## src/rtl/mem_access_stage.sv

```systemverilog
// mem_access_stage
// MEM-stage access unit. Issues loads/stores from EX/MEM to the D-cache over a
// req/ready handshake, formats load data, builds store lanes and byte enables,
// and stalls the upstream pipeline (with bubbles into MEM/WB) while an access
// is outstanding.
//
// Ports:
//   clk, rst_n                 clock, asynchronous active-low reset
//   valid_in .. reg_write_in   EX/MEM instruction fields and controls
//   dc_req/we/addr/wdata/be    registered D-cache request
//   dc_ready, dc_rdata         D-cache accept/complete and read word
//   mem_data_out .. reg_write_out  MEM/WB inputs
//   mem_stall                  stall to the hazard unit
//   addr_err, bus_err          misaligned access / access timed out
module mem_access_stage #(
    parameter int TIMEOUT_CYCLES = 255
) (
    input  logic        clk,
    input  logic        rst_n,
    input  logic        valid_in,
    input  logic [31:0] alu_result_in,
    input  logic [31:0] store_data_in,
    input  logic [4:0]  dest_reg_in,
    input  logic        mem_read_in,
    input  logic        mem_write_in,
    input  logic [1:0]  mem_size_in,
    input  logic        mem_unsigned_in,
    input  logic        mem_to_reg_in,
    input  logic        reg_write_in,
    output logic        dc_req,
    output logic        dc_we,
    output logic [31:0] dc_addr,
    output logic [31:0] dc_wdata,
    output logic [3:0]  dc_be,
    input  logic        dc_ready,
    input  logic [31:0] dc_rdata,
    output logic [31:0] mem_data_out,
    output logic [31:0] alu_result_out,
    output logic [4:0]  dest_reg_out,
    output logic        mem_to_reg_out,
    output logic        reg_write_out,
    output logic        mem_stall,
    output logic        addr_err,
    output logic        bus_err
);

    typedef enum logic [1:0] {
        ST_IDLE   = 2'd0,
        ST_ACCESS = 2'd1,
        ST_DONE   = 2'd2
    } state_t;

    localparam int CNT_W = (TIMEOUT_CYCLES > 1) ? $clog2(TIMEOUT_CYCLES + 1) : 1;
    localparam bit LP_TO_EN = (TIMEOUT_CYCLES != 0);
    // Counter value seen during the last tolerated not-ready cycle.
    localparam logic [CNT_W-1:0] LP_TO_LAST =
        (TIMEOUT_CYCLES > 0) ? CNT_W'(TIMEOUT_CYCLES - 1) : '0;

    state_t            r_state;
    logic [CNT_W-1:0]  r_cnt;
    logic              r_err;
    logic [31:0]       r_hold;

    logic              w_memop;
    logic              w_misalign;
    logic              w_aligned_memop;

    // Byte enables for the lanes touched by the access.
    function automatic logic [3:0] f_store_be(input logic [1:0] size, input logic [1:0] lo);
        logic [3:0] be;
        case (size)
            2'b00:   be = 4'b0001 << lo;
            2'b01:   be = lo[1] ? 4'b1100 : 4'b0011;
            default: be = 4'b1111;
        endcase
        return be;
    endfunction

    // Replicate store data across lanes so the cache picks it up via dc_be.
    function automatic logic [31:0] f_store_wdata(input logic [1:0] size, input logic [31:0] sd);
        logic [31:0] wd;
        case (size)
            2'b00:   wd = {4{sd[7:0]}};
            2'b01:   wd = {2{sd[15:0]}};
            default: wd = sd;
        endcase
        return wd;
    endfunction

    // Select the addressed lane and sign/zero-extend it.
    function automatic logic [31:0] f_load_fmt(input logic [1:0] size, input logic [1:0] lo,
                                               input logic uns, input logic [31:0] w);
        logic [7:0]  b;
        logic [15:0] h;
        logic [31:0] r;
        b = w[{lo, 3'b000} +: 8];
        h = w[{lo[1], 4'b0000} +: 16];
        case (size)
            2'b00:   r = uns ? {24'h000000, b} : {{24{b[7]}}, b};
            2'b01:   r = uns ? {16'h0000, h} : {{16{h[15]}}, h};
            default: r = w;
        endcase
        return r;
    endfunction

    assign w_memop         = valid_in & (mem_read_in | mem_write_in);
    assign w_aligned_memop = w_memop & ~w_misalign;
    assign alu_result_out  = alu_result_in;

    // Alignment check by access size (size 11 behaves as word).
    always_comb begin
        w_misalign = 1'b0;
        case (mem_size_in)
            2'b00:   w_misalign = 1'b0;
            2'b01:   w_misalign = alu_result_in[0];
            default: w_misalign = (alu_result_in[1:0] != 2'b00);
        endcase
    end

    // Access FSM: owns the registered cache request, wait counter, error flag and read hold.
    always_ff @(posedge clk or negedge rst_n) begin
        if (!rst_n) begin
            r_state  <= ST_IDLE;
            r_cnt    <= '0;
            r_err    <= 1'b0;
            r_hold   <= 32'h0000_0000;
            dc_req   <= 1'b0;
            dc_we    <= 1'b0;
            dc_addr  <= 32'h0000_0000;
            dc_wdata <= 32'h0000_0000;
            dc_be    <= 4'b0000;
        end else begin
            case (r_state)
                ST_IDLE: begin
                    if (w_aligned_memop) begin
                        r_state  <= ST_ACCESS;
                        r_cnt    <= '0;
                        r_err    <= 1'b0;
                        dc_req   <= 1'b1;
                        dc_we    <= mem_write_in;   // store wins over load
                        dc_addr  <= {alu_result_in[31:2], 2'b00};
                        dc_wdata <= f_store_wdata(mem_size_in, store_data_in);
                        dc_be    <= f_store_be(mem_size_in, alu_result_in[1:0]);
                    end
                end
                ST_ACCESS: begin
                    if (dc_ready) begin
                        r_hold  <= dc_rdata;
                        dc_req  <= 1'b0;
                        r_state <= ST_DONE;
                    end else if (LP_TO_EN && (r_cnt == LP_TO_LAST)) begin
                        dc_req  <= 1'b0;
                        r_err   <= 1'b1;
                        r_state <= ST_DONE;
                    end else begin
                        r_cnt <= r_cnt + CNT_W'(1);
                    end
                end
                ST_DONE: begin
                    r_state <= ST_IDLE;
                    r_cnt   <= '0;
                    r_err   <= 1'b0;
                end
                default: begin
                    r_state <= ST_IDLE;
                    dc_req  <= 1'b0;
                end
            endcase
        end
    end

    // MEM/WB outputs, stall and error flags derived from state and the live EX/MEM fields.
    // EX/MEM is frozen while stalled, so in DONE the inputs still describe the memop.
    always_comb begin
        mem_stall      = 1'b0;
        addr_err       = 1'b0;
        bus_err        = 1'b0;
        mem_data_out   = 32'h0000_0000;
        dest_reg_out   = dest_reg_in;
        mem_to_reg_out = mem_to_reg_in;
        reg_write_out  = reg_write_in;
        case (r_state)
            ST_IDLE: begin
                if (w_aligned_memop) begin
                    // The instruction reaches MEM/WB only in DONE; bubble now.
                    mem_stall      = 1'b1;
                    dest_reg_out   = 5'd0;
                    mem_to_reg_out = 1'b0;
                    reg_write_out  = 1'b0;
                end else if (w_memop) begin
                    addr_err      = 1'b1;
                    reg_write_out = 1'b0;
                end else begin
                    mem_stall = 1'b0;
                end
            end
            ST_ACCESS: begin
                mem_stall      = 1'b1;
                dest_reg_out   = 5'd0;
                mem_to_reg_out = 1'b0;
                reg_write_out  = 1'b0;
            end
            ST_DONE: begin
                mem_data_out = f_load_fmt(mem_size_in, alu_result_in[1:0], mem_unsigned_in, r_hold);
                if (r_err) begin
                    bus_err       = 1'b1;
                    reg_write_out = 1'b0;
                end else begin
                    bus_err = 1'b0;
                end
            end
            default: begin
                mem_stall = 1'b0;
            end
        endcase
    end

endmodule

```

## config.mk

```make
export PLATFORM = asap7
export DESIGN_NAME = mem_access_stage
export DESIGN_NICKNAME = d
export VERILOG_FILES = /design/src/rtl/mem_access_stage.sv
export SDC_FILE = /design/constraint.sdc
export NUM_CORES = 1
export LEC_CHECK = 0
export BUFFER_PORTS_ARGS = -buffer_cell BUFx2_ASAP7_75t_R
export CORE_MARGIN = 1
export CORE_UTILIZATION = 30
export CORNER = TC
export CTS_CLUSTER_DIAMETER = 20
export DETAILED_ROUTE_END_ITERATION = 12
export PLACE_DENSITY = 0.58
export SLEW_MARGIN = 10
export SYNTH_ARGS = -nofsm -noshare
export SYNTH_HDL_FRONTEND = slang
export SYNTH_SLANG_ARGS = --single-unit
```

## constraint.sdc

```tcl
# times in ps, capacitances in fF
create_clock -name clk -period 390 [get_ports clk]
set_input_delay 39 -clock clk [delete_from_list [all_inputs] [get_ports clk]]
set_output_delay 39 -clock clk [all_outputs]
set_load 5 [all_outputs]
```

# Yosys cells after proc, flatten, opt, wreduce, memory -nomap -nowiden
# Cells that the tools add are included.
[word_totals]
out_inout_bits = 144
inputBits = 112
register_bits = 111
elab_cells = 76
[classes]
reduce_logical = 10
n_shift = 3
add_sub_neg = 1
n_bitwise = 5
eq_ne = 9
muxes = 39
[ops]
columns = ["cell", "n"]
rows = [
  ["one-hot mux 32 bit (2 select lines)", 2],
  ["2-to-1 mux 32 bit", 3],
  ["indexed part select 32 x 6 -> 16 bit", 1],
  ["indexed part select 32 x 6 -> 8 bit", 1],
  ["2-to-1 mux 8 bit", 3],
  ["one-hot mux 8 bit (3 select lines)", 1],
  ["2-to-1 mux 1 bit", 16],
  ["one-hot mux 5 bit (2 select lines)", 1],
  ["one-hot mux 1 bit (3 select lines)", 3],
  ["adder 8 x 1 -> 8 bit, second input constant", 1],
  ["== test 8 bit, second input constant", 1],
  ["!= test 2 bit, second input constant", 4],
  ["one-hot mux 4 bit (2 select lines)", 1],
  ["AND reduction 4 bit", 2],
  ["2-to-1 mux 2 bit", 3],
  ["one-hot mux 1 bit (2 select lines)", 3],
  ["AND reduction 2 bit", 3],
  ["2-to-1 mux 5 bit", 1],
  ["== test 2 x 1 -> 1 bit, second input constant", 2],
  ["logical NOT 2 bit", 2],
  ["2-to-1 mux 4 bit", 1],
  ["one-hot mux 2 bit (2 select lines)", 1],
  ["<< shifter 1 x 2 -> 4 bit, first input constant", 1],
  ["!= test 3 bit, second input constant", 1],
  ["other kinds (7)", 9],
]

# Longest topological paths before layout
# Gate-level depths: netlist of run 1.
[depth]
ltp_word = 6
depth_mapped = 7
ltp_nobuf = 5

# Worst setup path before layout of run 1
# Ideal clock, no wire load.
[synth_path]
kind = "register -> output"
start = "register r_hold[23]"
end = "output mem_data_out[21]"
slack_ps = 119.5
path_stages_with_launch = 7
arrival_ps = 231.5
required_time_ps = 351.0
cell_sequence = "DFFASRHQNx1 AND2x2 AOI211x1 AO21x2 OA211x2 BUFx6f OA21x2"
[synth_between]
elab_chain_cells = 4
[synth_lines]
columns = ["item", "line_no", "text"]
rows = [
  ["start, declared", "62", "logic [31:0] r_hold;"],
  ["start signal, assigned", "148", "r_hold <= dc_rdata;"],
  ["indexed part select 32 x 6 -> 8 bit", "96", "b = w[{lo, 3'b000} +: 8];"],
  ["2-to-1 mux 32 bit", "99", "2'b00: r = uns ? {24'h000000, b} : {{24{b[7]}}, b};"],
  ["one-hot mux 32 bit (2 select lines)", "98", "case (size)"],
  ["2-to-1 mux 32 bit", "182", "case (r_state)"],
  ["end, declared", "37", "output logic [31:0] mem_data_out,"],
]
# Every way passes these cells.

# Worst setup path after layout of run 1
[layout_path]
start = "register r_hold[15]"
end = "output mem_data_out[20]"
[layout_between]
elab_chain_cells = 4
[layout_lines]
columns = ["item", "line_no"]
rows = [
  ["indexed part select 32 x 6 -> 16 bit or indexed part select 32 x 6 -> 8 bit (tied branches)", "97, 96"],
  ["2-to-1 mux 32 bit (on tied branches)", "100, 99"],
  ["one-hot mux 32 bit (2 select lines) *", "98"],
  ["2-to-1 mux 32 bit *", "182"],
]
# Mark *: on every way between the ends. The rest lies on a longest branch, timed or not.

==> impl_metrics.ini, run 1 <==
[status]
outcome = complete, no violations

[yosys]
yosysSeqAreaShare_pct = 45.6
synth.top_cell.area_share_pct = 45.6
avgSynthCellArea_um2 = 0.131
synth_cell_types = 37
syn-instance-count = 703
yosysWarningCount = 1
yosys-top-cells-count = 111 x AO21x1, 111 x DFFASRHQNx1, 97 x INVx1
yosys_most_used_dff = DFFASRHQNx1
synth_area_um2 = 92.3
synth.area.top_cells = DFFASRHQNx1 46%, AO21x1 11%, NOR2x1 5.3%
synth_top_area_cell = DFFASRHQNx1
ys_ff_latch = 111
async_flop_share_pct = 100

[sta]
skew_ps = 6.18
finalSetupTns_ps = 0
finalSetupViolations = 0
relSlewSlack_pct = 22.9
post-route-period-util_pct = 96.2
rsz0062_at_grt = false
worstMarginPinSlew_ps = 247
hold_viol = 0
finalCriticalPeriod_ps = 375
fmax_ghz = 2.66
slew_violations = 0

[pwr]
p_comb_share_pct = 47.5
p_per_area_mw_per_mm2 = 12000
p_int_w = 0.000867
clkPwrFrac_pct = 13.0
p_sw_w = 0.000623
p_leak_nw = 88.8
switching_share_pct = 41.8
sequentialPowerShare_pct = 39.6
peakVddDrop_v = 0.00193

[detailed_routing]
drc = 0
drt_iter0_markers = 279
ant_nets = 0
wl_m3_um = 1200
dr.pass1.iters = 4
num_vias = 7955
wl_m2_um = 1060
highest_layer = M5
wl_m4_um = 274
wl_um = 2650
wl_per_cell_um = 2.12
avgViaCountPerCell = 6.37

[critical_path]
rr_endpoint = dc_wdata[9]$_DFFE_PN0P_
path_class = flip-flop to output port
crit_end = mem_data_out[20]
crit_path_max_fanout = 16
end_kind = output port
cp_data_required_time_ps = 351
startpoint = r_hold[15]$_DFFE_PN0P_
startpoint_type = flip-flop
reg2reg_depth = 5
regToRegSetupSlack_ps = 72
rr_startpoint = r_state[0]$_DFFE_PN0P_
cp.arrival_ps = 336

[clock_tree]
cts_made_buffers = 9
htree_levels = 3
cts_tree = done
clk_latency_ps = 70
cts_resized = 0
clkTransAtPathRegs_ps = 38
root_buffer = BUFx4
clk_path_buf_depth = 2
clock_sinks = 111

[final_layout]
fillCellCount = 1632
stdcell_count = 1249
drive_above_1_share_pct = 46.7
diodes = 0
nNetsFinal = 1228
area_growth_pct = 34.3

[floorplan]
start_util_pct = 30.5
die_w_um = 19.5
rows = 64
fp.dieArea_um2 = 382
die_h_um = 19.5
io_pins = 256
coreArea_um2 = 302

[min_path]
hold_path_depth = 3
hold_path_class = primary input to flip-flop

[run]
cap_violations = 0

[placed_design]
place_congestion = 0.565
io_buffers = 253
dp_cells = 1128
dp_hpwl_um = 1950

[global_route]
grt_use_total_pct = 8.28
grt_pass1_wl_um = 3990
grt_max_degree = 86
grt_pass1_vias = 7209
grt_remaining_overflow = 0
==> registers in the layout (all words and copies together), names as in the netlist <==
name      count
dc_req        1
r_state       2
dc_we         1
dc_be         4
dc_wdata     32
r_err         1
r_hold       32
r_cnt         8
dc_addr      30
==> worst min-delay path by stage <==
stage	endpoint	start	slack, ps
after floorplan	dc_addr[10]$_DFFE_PN0P_	rst_n	18
after global placement	r_cnt[4]$_DFFE_PN0P_	rst_n	51
after detailed placement	r_cnt[4]$_DFFE_PN0P_	rst_n	51
after CTS	r_hold[19]$_DFFE_PN0P_	dc_rdata[19]	0.007
after global routing	dc_wdata[20]$_DFFE_PN0P_	store_data_in[20]	0.2
final	dc_wdata[3]$_DFFE_PN0P_	store_data_in[3]	3
==> cells by family after synthesis <==
| family | Yosys count | share of synthesized area, % |
|---|---|---|
| simple gates | 197 | 19.0 |
| flops | 111 | 45.6 |
| compound gates | 214 | 23.8 |
| buf+inv | 179 | 11.5 |
| other cells | 2 | 0.0948 |
==> metal layers <==
metal,vias to the layer above,track usage (%)
M1,2999,-
M2,4303,19.8
M3,531,15.7
M4,122,2.70
M5,0,2.41
M6,0,0
M7,-,0
==> cells in the final DEF, fill, tap and decap left out, types with 2 or more instances in the layout <==
master	count
AND2x2	28
AND3x1	47
AND3x2	2
AO21x1	111
AO21x2	2
AO221x2	4
AO32x1	2
AOI21x1	8
BUFx10	2
BUFx2	355
BUFx3	13
BUFx4	9
BUFx6f	3
DFFASRHQNx1	111
INVx1	97
INVx2	3
INVx5	2
INVx6	2
NAND2x1	21
NOR2x1	56
OA211x2	24
OA21x2	41
OA222x2	6
OAI21x1	4
OAI22x1	8
OR2x2	22
OR3x1	12
OR4x1	3
TIEHIx1	111
TIELOx1	2
==> timing repair <==
action                                  4_1_cts  5_1_grt
hold endpoints to repair                     92       18
endpoints found under the setup margin        0       26
setup buffers                                 0        3
hold buffers                                 88       14
==> power by group through the flow <==
stage / registers [W] / logic (W) / clock network [W]
finish: 0.000589 / 0.000707 / 0.000193
global route: 0.000597 / 0.000740 / 0.000206
CTS: 0.000592 / 0.000703 / 0.000197
detailed placement: 0.000603 / 0.000686 / 0
global placement: 0.000606 / 0.000684 / 0
floorplan: 0.000582 / 0.000526 / 0
==> worst max-delay path: stages, from the launching register on <==
cell and delay (ps):
DFFASRHQNx1 71, INVx1 19, OA21x2 27, AND3x1 29
OA211x2 53, OA21x2 34, BUFx2 28
==> through the flow <==
stage          total power, W  area, µm²  utilization, %  setup WS (ps)  hold WS (ps)
6_report              0.00149        124            41.0           14.7          2.92
5_1_grt               0.00154        124            41.0           1.38         0.191
4_1_cts               0.00149        123            40.6           3.48       0.00686
3_5_place_dp          0.00129        114            37.8           60.9          51.0
3_3_place_gp          0.00129        114            37.8           65.7          50.7
2_1_floorplan         0.00111       97.2               -            119          17.8
==> layout make-up <==
class	instances	area, µm²	area share (%)
multi-input combinational	411	39.6	31.9
timing repair buffer	370	27.4	22.1
clock buffer	12	1.40	1.13
sequential	111	42.1	33.9
tap	128	3.73	3.01
tie	113	4.94	3.99
clock inverter	4	0.437	0.353
inverter	100	4.42	3.56
No activity file was read; power rests on OpenSTA's default activity.
==> inputs of run 2 (changes only) <==
--- a/config.mk
+++ b/config.mk
@@ -6,12 +6,14 @@
 export NUM_CORES = 1
 export LEC_CHECK = 0
 export BUFFER_PORTS_ARGS = -buffer_cell BUFx2_ASAP7_75t_R
+export CELL_PAD_IN_SITES_DETAIL_PLACEMENT = 1
+export CELL_PAD_IN_SITES_GLOBAL_PLACEMENT = 1
 export CORE_MARGIN = 1
 export CORE_UTILIZATION = 30
 export CORNER = TC
 export CTS_CLUSTER_DIAMETER = 20
 export DETAILED_ROUTE_END_ITERATION = 12
-export PLACE_DENSITY = 0.58
+export PLACE_DENSITY = 0.7
 export SLEW_MARGIN = 10
 export SYNTH_ARGS = -nofsm -noshare
 export SYNTH_HDL_FRONTEND = slang
==> impl_metrics.ini, run 2 (same netlist as run 1, synthesis figures left out) <==
[detailed_routing]
wl_m2_um = 1100
drc = 0
wl_per_cell_um = 2.22
num_vias = 8119
ant_nets = 0
wl_m4_um = 268
drt_iter0_markers = 291
wl_um = 2790
wl_m3_um = 1300
dr.pass1.iters = 4
avgViaCountPerCell = 6.45

[sta]
hold_viol = 0
fmax_ghz = 2.65
finalSetupTns_ps = 0
whs_ps = 3.27
worstMarginPinSlew_ps = 199
finalWorstSetupSlack_ps = 12.4
finalCriticalPeriod_ps = 378
finalSetupViolations = 0
relSlewSlack_pct = 37.8
skew_ps = 5.57
rsz0062_at_grt = false
slew_violations = 0
post-route-period-util_pct = 96.8

[pwr]
p_leak_nw = 89.9
p_per_area_mw_per_mm2 = 12000
peakVddDrop_v = 0.00195

[floorplan]
die_h_um = 19.5
coreArea_um2 = 302
rows = 64
start_util_pct = 30.5
die_w_um = 19.5
io_pins = 256
fp.dieArea_um2 = 382

[final_layout]
diodes = 0
multi_input_area_um2 = 39.7
area_growth_pct = 35.3
final_common_cell = BUFx2
most-common-layout-cells = 360 x BUFx2, 111 x AO21x1, 111 x DFFASRHQNx1, 111 x TIEHIx1, 97 x INVx1
finish.utilization_pct = 41.3
ff_latch_area_um2 = 42.1
drive_above_1_share_pct = 47.1
nNetsFinal = 1238
top_regs = dc_wdata (32), r_hold (32), dc_addr (30)
stdcell_count = 1259
fillCellCount = 2061

[critical_path]
reg2reg_depth = 5
startpoint_type = flip-flop
rr_endpoint = dc_wdata[8]$_DFFE_PN0P_
cpMaxStageDelayCell = DFFASRHQNx1
regToRegSetupSlack_ps = 94
crit_chain = AND3x4 > BUFx6f > AND2x2 > BUFx2
rr_startpoint = r_state[0]$_DFFE_PN0P_
end_kind = output port
cpPeakStageDelay_ps = 96
worst_path_dominant_cell_family = flip-flops
cp.arrival_ps = 339
crit_path_max_fanout = 39
cp_data_required_time_ps = 351
path_class = flip-flop to output port
path_buf_inv = 2

[placed_design]
dp_cells = 1130
place_congestion = 0.571
dp_hpwl_um = 2030
io_buffers = 253
pre_cts_slack_ps = 63.1

[min_path]
hold_path_class = primary input to flip-flop
hold_start = store_data_in[23]
hold_path_depth = 4
whs_endpoint = dc_wdata[23]$_DFFE_PN0P_

[global_route]
grt_remaining_overflow = 0
grt_use_total_pct = 8.67
grt_max_degree = 65
grt_pass1_wl_um = 4190
grt_pass1_vias = 7621

[clock_tree]
htree_levels = 3
clk_path_buf_depth = 2
clock_sinks = 111
cts_made_buffers = 9
clk_latency_ps = 69
root_buffer = BUFx4
cts_tree = done
clkTransAtPathRegs_ps = 35

[run]
cap_violations = 0

[status]
outcome = complete, no violations
## run 2: how the worst max path moves through the flow
stage / startpoint / endpoint / slack, ps / cells past startpoint
after floorplan: r_hold[23]$_DFFE_PN0P_ / mem_data_out[21] / 119 / 6
after global placement: mem_size_in[1] / mem_data_out[18] / 66 / 7
after detailed placement: mem_size_in[1] / mem_data_out[19] / 63 / 7
after CTS: r_state[1]$_DFFE_PN0P_ / mem_data_out[4] / 5 / 4
after global routing: r_state[0]$_DFFE_PN0P_ / addr_err / 1 / 4
final: r_state[0]$_DFFE_PN0P_ / addr_err / 12 / 4
## run 2: cell type report
| type | instances | area share, % |
|---|---|---|
| Clock inverter | 5 | 0.467 |
| Inverter | 100 | 3.54 |
| Multi-Input combinational cell | 411 | 31.8 |
| Tie cell | 113 | 3.96 |
| Clock buffer | 11 | 0.958 |
| Tap cell | 128 | 2.99 |
| Timing Repair Buffer | 380 | 22.6 |
| Sequential cell | 111 | 33.7 |
## run 2: metrics by stage
| step | total power (W) | area [µm²] |
|---|---|---|
| floorplan | 0.00111 | 97.2 |
| global placement | 0.00129 | 115 |
| detailed placement | 0.00129 | 115 |
| CTS | 0.00150 | 123 |
| global route | 0.00155 | 125 |
| finish | 0.00150 | 125 |
## run 2: worst register-to-register path: stages (launching register included)
cell	delay [ps]
DFFASRHQNx1	96
AND3x4	53
NAND2x1	23
BUFx6f	42
AO21x1	43
OA21x2	23
## run 2: power breakdown
part           total (W)  switching [W]  internal [W]  leakage, nW
clock network   0.000189       0.000125     0.0000646         2.22
logic           0.000717       0.000409      0.000308         68.8
registers       0.000590      0.0000994      0.000491         18.9
total            0.00150       0.000633      0.000863         89.9
## run 2: layer usage
metal	vias up	GRT usage [%]	part of all wire, %
M6	0	0	0
M4	129	2.65	9.6
M1	3019	-	-
M2	4426	20.6	39
M5	0	2.65	4.4
M7	-	0	0
M3	545	16.5	47
## run 2: what timing repair did
item	CTS	global route
hold buffers	94	13
setup buffers	0	6
hold endpoints to repair	110	15
resized for setup	0	1
endpoints found under the setup margin	0	27
==> inputs of run 3 (changes only) <==
--- a/config.mk
+++ b/config.mk
@@ -13,7 +13,7 @@
 export CORNER = TC
 export CTS_CLUSTER_DIAMETER = 20
 export DETAILED_ROUTE_END_ITERATION = 12
-export PLACE_DENSITY = 0.7
+export PLACE_DENSITY = 0.72
 export SLEW_MARGIN = 10
 export SYNTH_ARGS = -nofsm -noshare
 export SYNTH_HDL_FRONTEND = slang
==> impl_metrics.ini, run 3 (same netlist as run 1, synthesis figures left out) <==
[critical_path]
startpoint_type = flip-flop
end_kind = output port
cp_data_required_time_ps = 351
cpMaxStageDelayCell = DFFASRHQNx1
cpPeakStageDelay_ps = 77
rr_startpoint = r_state[0]$_DFFE_PN0P_
crit_path_max_fanout = 8
worst_path_dominant_cell_family = compound AO/OA/AOI/OAI gates
path_buf_inv = 1
cp.arrival_ps = 327
startpoint = r_hold[23]$_DFFE_PN0P_
path_class = flip-flop to output port
crit_chain = AND2x2 > AOI211x1 > AO21x2 > OA211x2 > OA21x2 > BUFx2

[sta]
finalSetupTns_ps = 0
hold_viol = 0
finalSetupViolations = 0
post-route-period-util_pct = 94.0
finalCriticalPeriod_ps = 366
worstMarginPinSlew_ps = 167
relSlewSlack_pct = 47.7
fmax_ghz = 2.73
finalWorstSetupSlack_ps = 23.5
skew_ps = 5.11
slew_violations = 0
rsz0062_at_grt = false

[detailed_routing]
drc = 0
num_vias = 8188
wl_um = 2840
avgViaCountPerCell = 6.51
drt_iter0_markers = 198
ant_nets = 0
dr.pass1.iters = 4
wl_per_cell_um = 2.25

[final_layout]
top_regs = dc_wdata (32), r_hold (32), dc_addr (30)
most-common-layout-cells = 360 x BUFx2, 111 x AO21x1, 111 x DFFASRHQNx1, 111 x TIEHIx1, 97 x INVx1
final_area_um2 = 125
area_growth_pct = 35.4
final_common_cell = BUFx2
diodes = 0
drive_above_1_share_pct = 47.1
stdcell_count = 1258
fillCellCount = 2066
nNetsFinal = 1237

[floorplan]
fp.dieArea_um2 = 382
die_h_um = 19.5
rows = 64
start_util_pct = 30.5
io_pins = 256
coreArea_um2 = 302
die_w_um = 19.5

[global_route]
grt_max_degree = 68
grt_remaining_overflow = 0
grt_pass1_wl_um = 4220
grt_pass1_vias = 7643
grt_use_total_pct = 8.74

[placed_design]
dp_cells = 1129
dp_hpwl_um = 2040
place_congestion = 0.554
io_buffers = 253
place_area_um2 = 115
pre_cts_slack_ps = 43.4

[clock_tree]
cts_tree = done
clkTransAtPathRegs_ps = 36
root_buffer = BUFx4
clock_sinks = 111
htree_levels = 3
cts_resized = 0
clk_latency_ps = 69
clk_path_buf_depth = 2
cts_made_buffers = 9

[min_path]
hold_path_class = primary input to flip-flop
hold_start = store_data_in[1]

[pwr]
peakVddDrop_v = 0.00224
p_per_area_mw_per_mm2 = 12100
p_leak_nw = 89.7

[status]
outcome = complete, no violations

[run]
cap_violations = 0
run 3: worst min-delay path: stages:
cell,delay (ps)
BUFx2,21
AND3x1,17
AO21x1,18
run 3: area by class of cell:
class | instances | area (µm²) | share of cell area [%]
flip-flops and latches | 111 | 42.1 | 33.7
tie cells | 113 | 4.94 | 3.96
repair buffers | 378 | 28.1 | 22.5
inverters | 100 | 4.42 | 3.54
multi-input cells | 412 | 39.7 | 31.8
clock buffers | 10 | 1.12 | 0.898
clock inverters | 6 | 0.933 | 0.747
well taps | 128 | 3.73 | 2.99
run 3: metrics by stage:
stage | power [W] | utilization (%) | hold WS, ps
2_1_floorplan | 0.00111 | - | 17.8
3_3_place_gp | 0.00129 | 37.9 | 57.9
4_1_cts | 0.00150 | 41.1 | 0.316
6_report | 0.00151 | 41.3 | 3.72
5_1_grt | 0.00156 | 41.3 | 0.0674
3_5_place_dp | 0.00130 | 37.9 | 58.2
run 3: path summary, 6_finish.rpt:
path	end	slack, ps	depth (start not counted)
worst max-delay path	mem_data_out[18]	24	6
worst min-delay path	dc_wdata[1]$_DFFE_PN0P_	4	3
worst max register to register	dc_wdata[14]$_DFFE_PN0P_	83	5
worst min register to register	dc_wdata[23]$_DFFE_PN0P_	56	1
max in group asynchronous	dc_wdata[30]$_DFFE_PN0P_	249	4
min in group asynchronous	r_hold[3]$_DFFE_PN0P_	10	3
run 3: timing repair:
action                                 in CTS  in global routing
setup endpoints to repair                   0                 16
setup buffers                               0                  4
endpoints found under the hold margin     117                  9
hold buffers                              106                  2
run 3: metal layers:
metal	up-vias	wire length [µm]	track usage (%)
M1	3020	-	-
M2	4503	1070	19.6
M3	532	1300	17.1
M4	133	320	3.42
M5	0	135	2.73
M6	0	0	0
M7	-	0	0
run 3: power by group:
group          switching, W  internal [W]  leakage [nW]  total [W]
sequential        0.0000992      0.000491          18.9   0.000590
clock              0.000131     0.0000648          2.32   0.000196
combinational      0.000411      0.000309          68.5   0.000720
total              0.000641      0.000865          89.7    0.00151
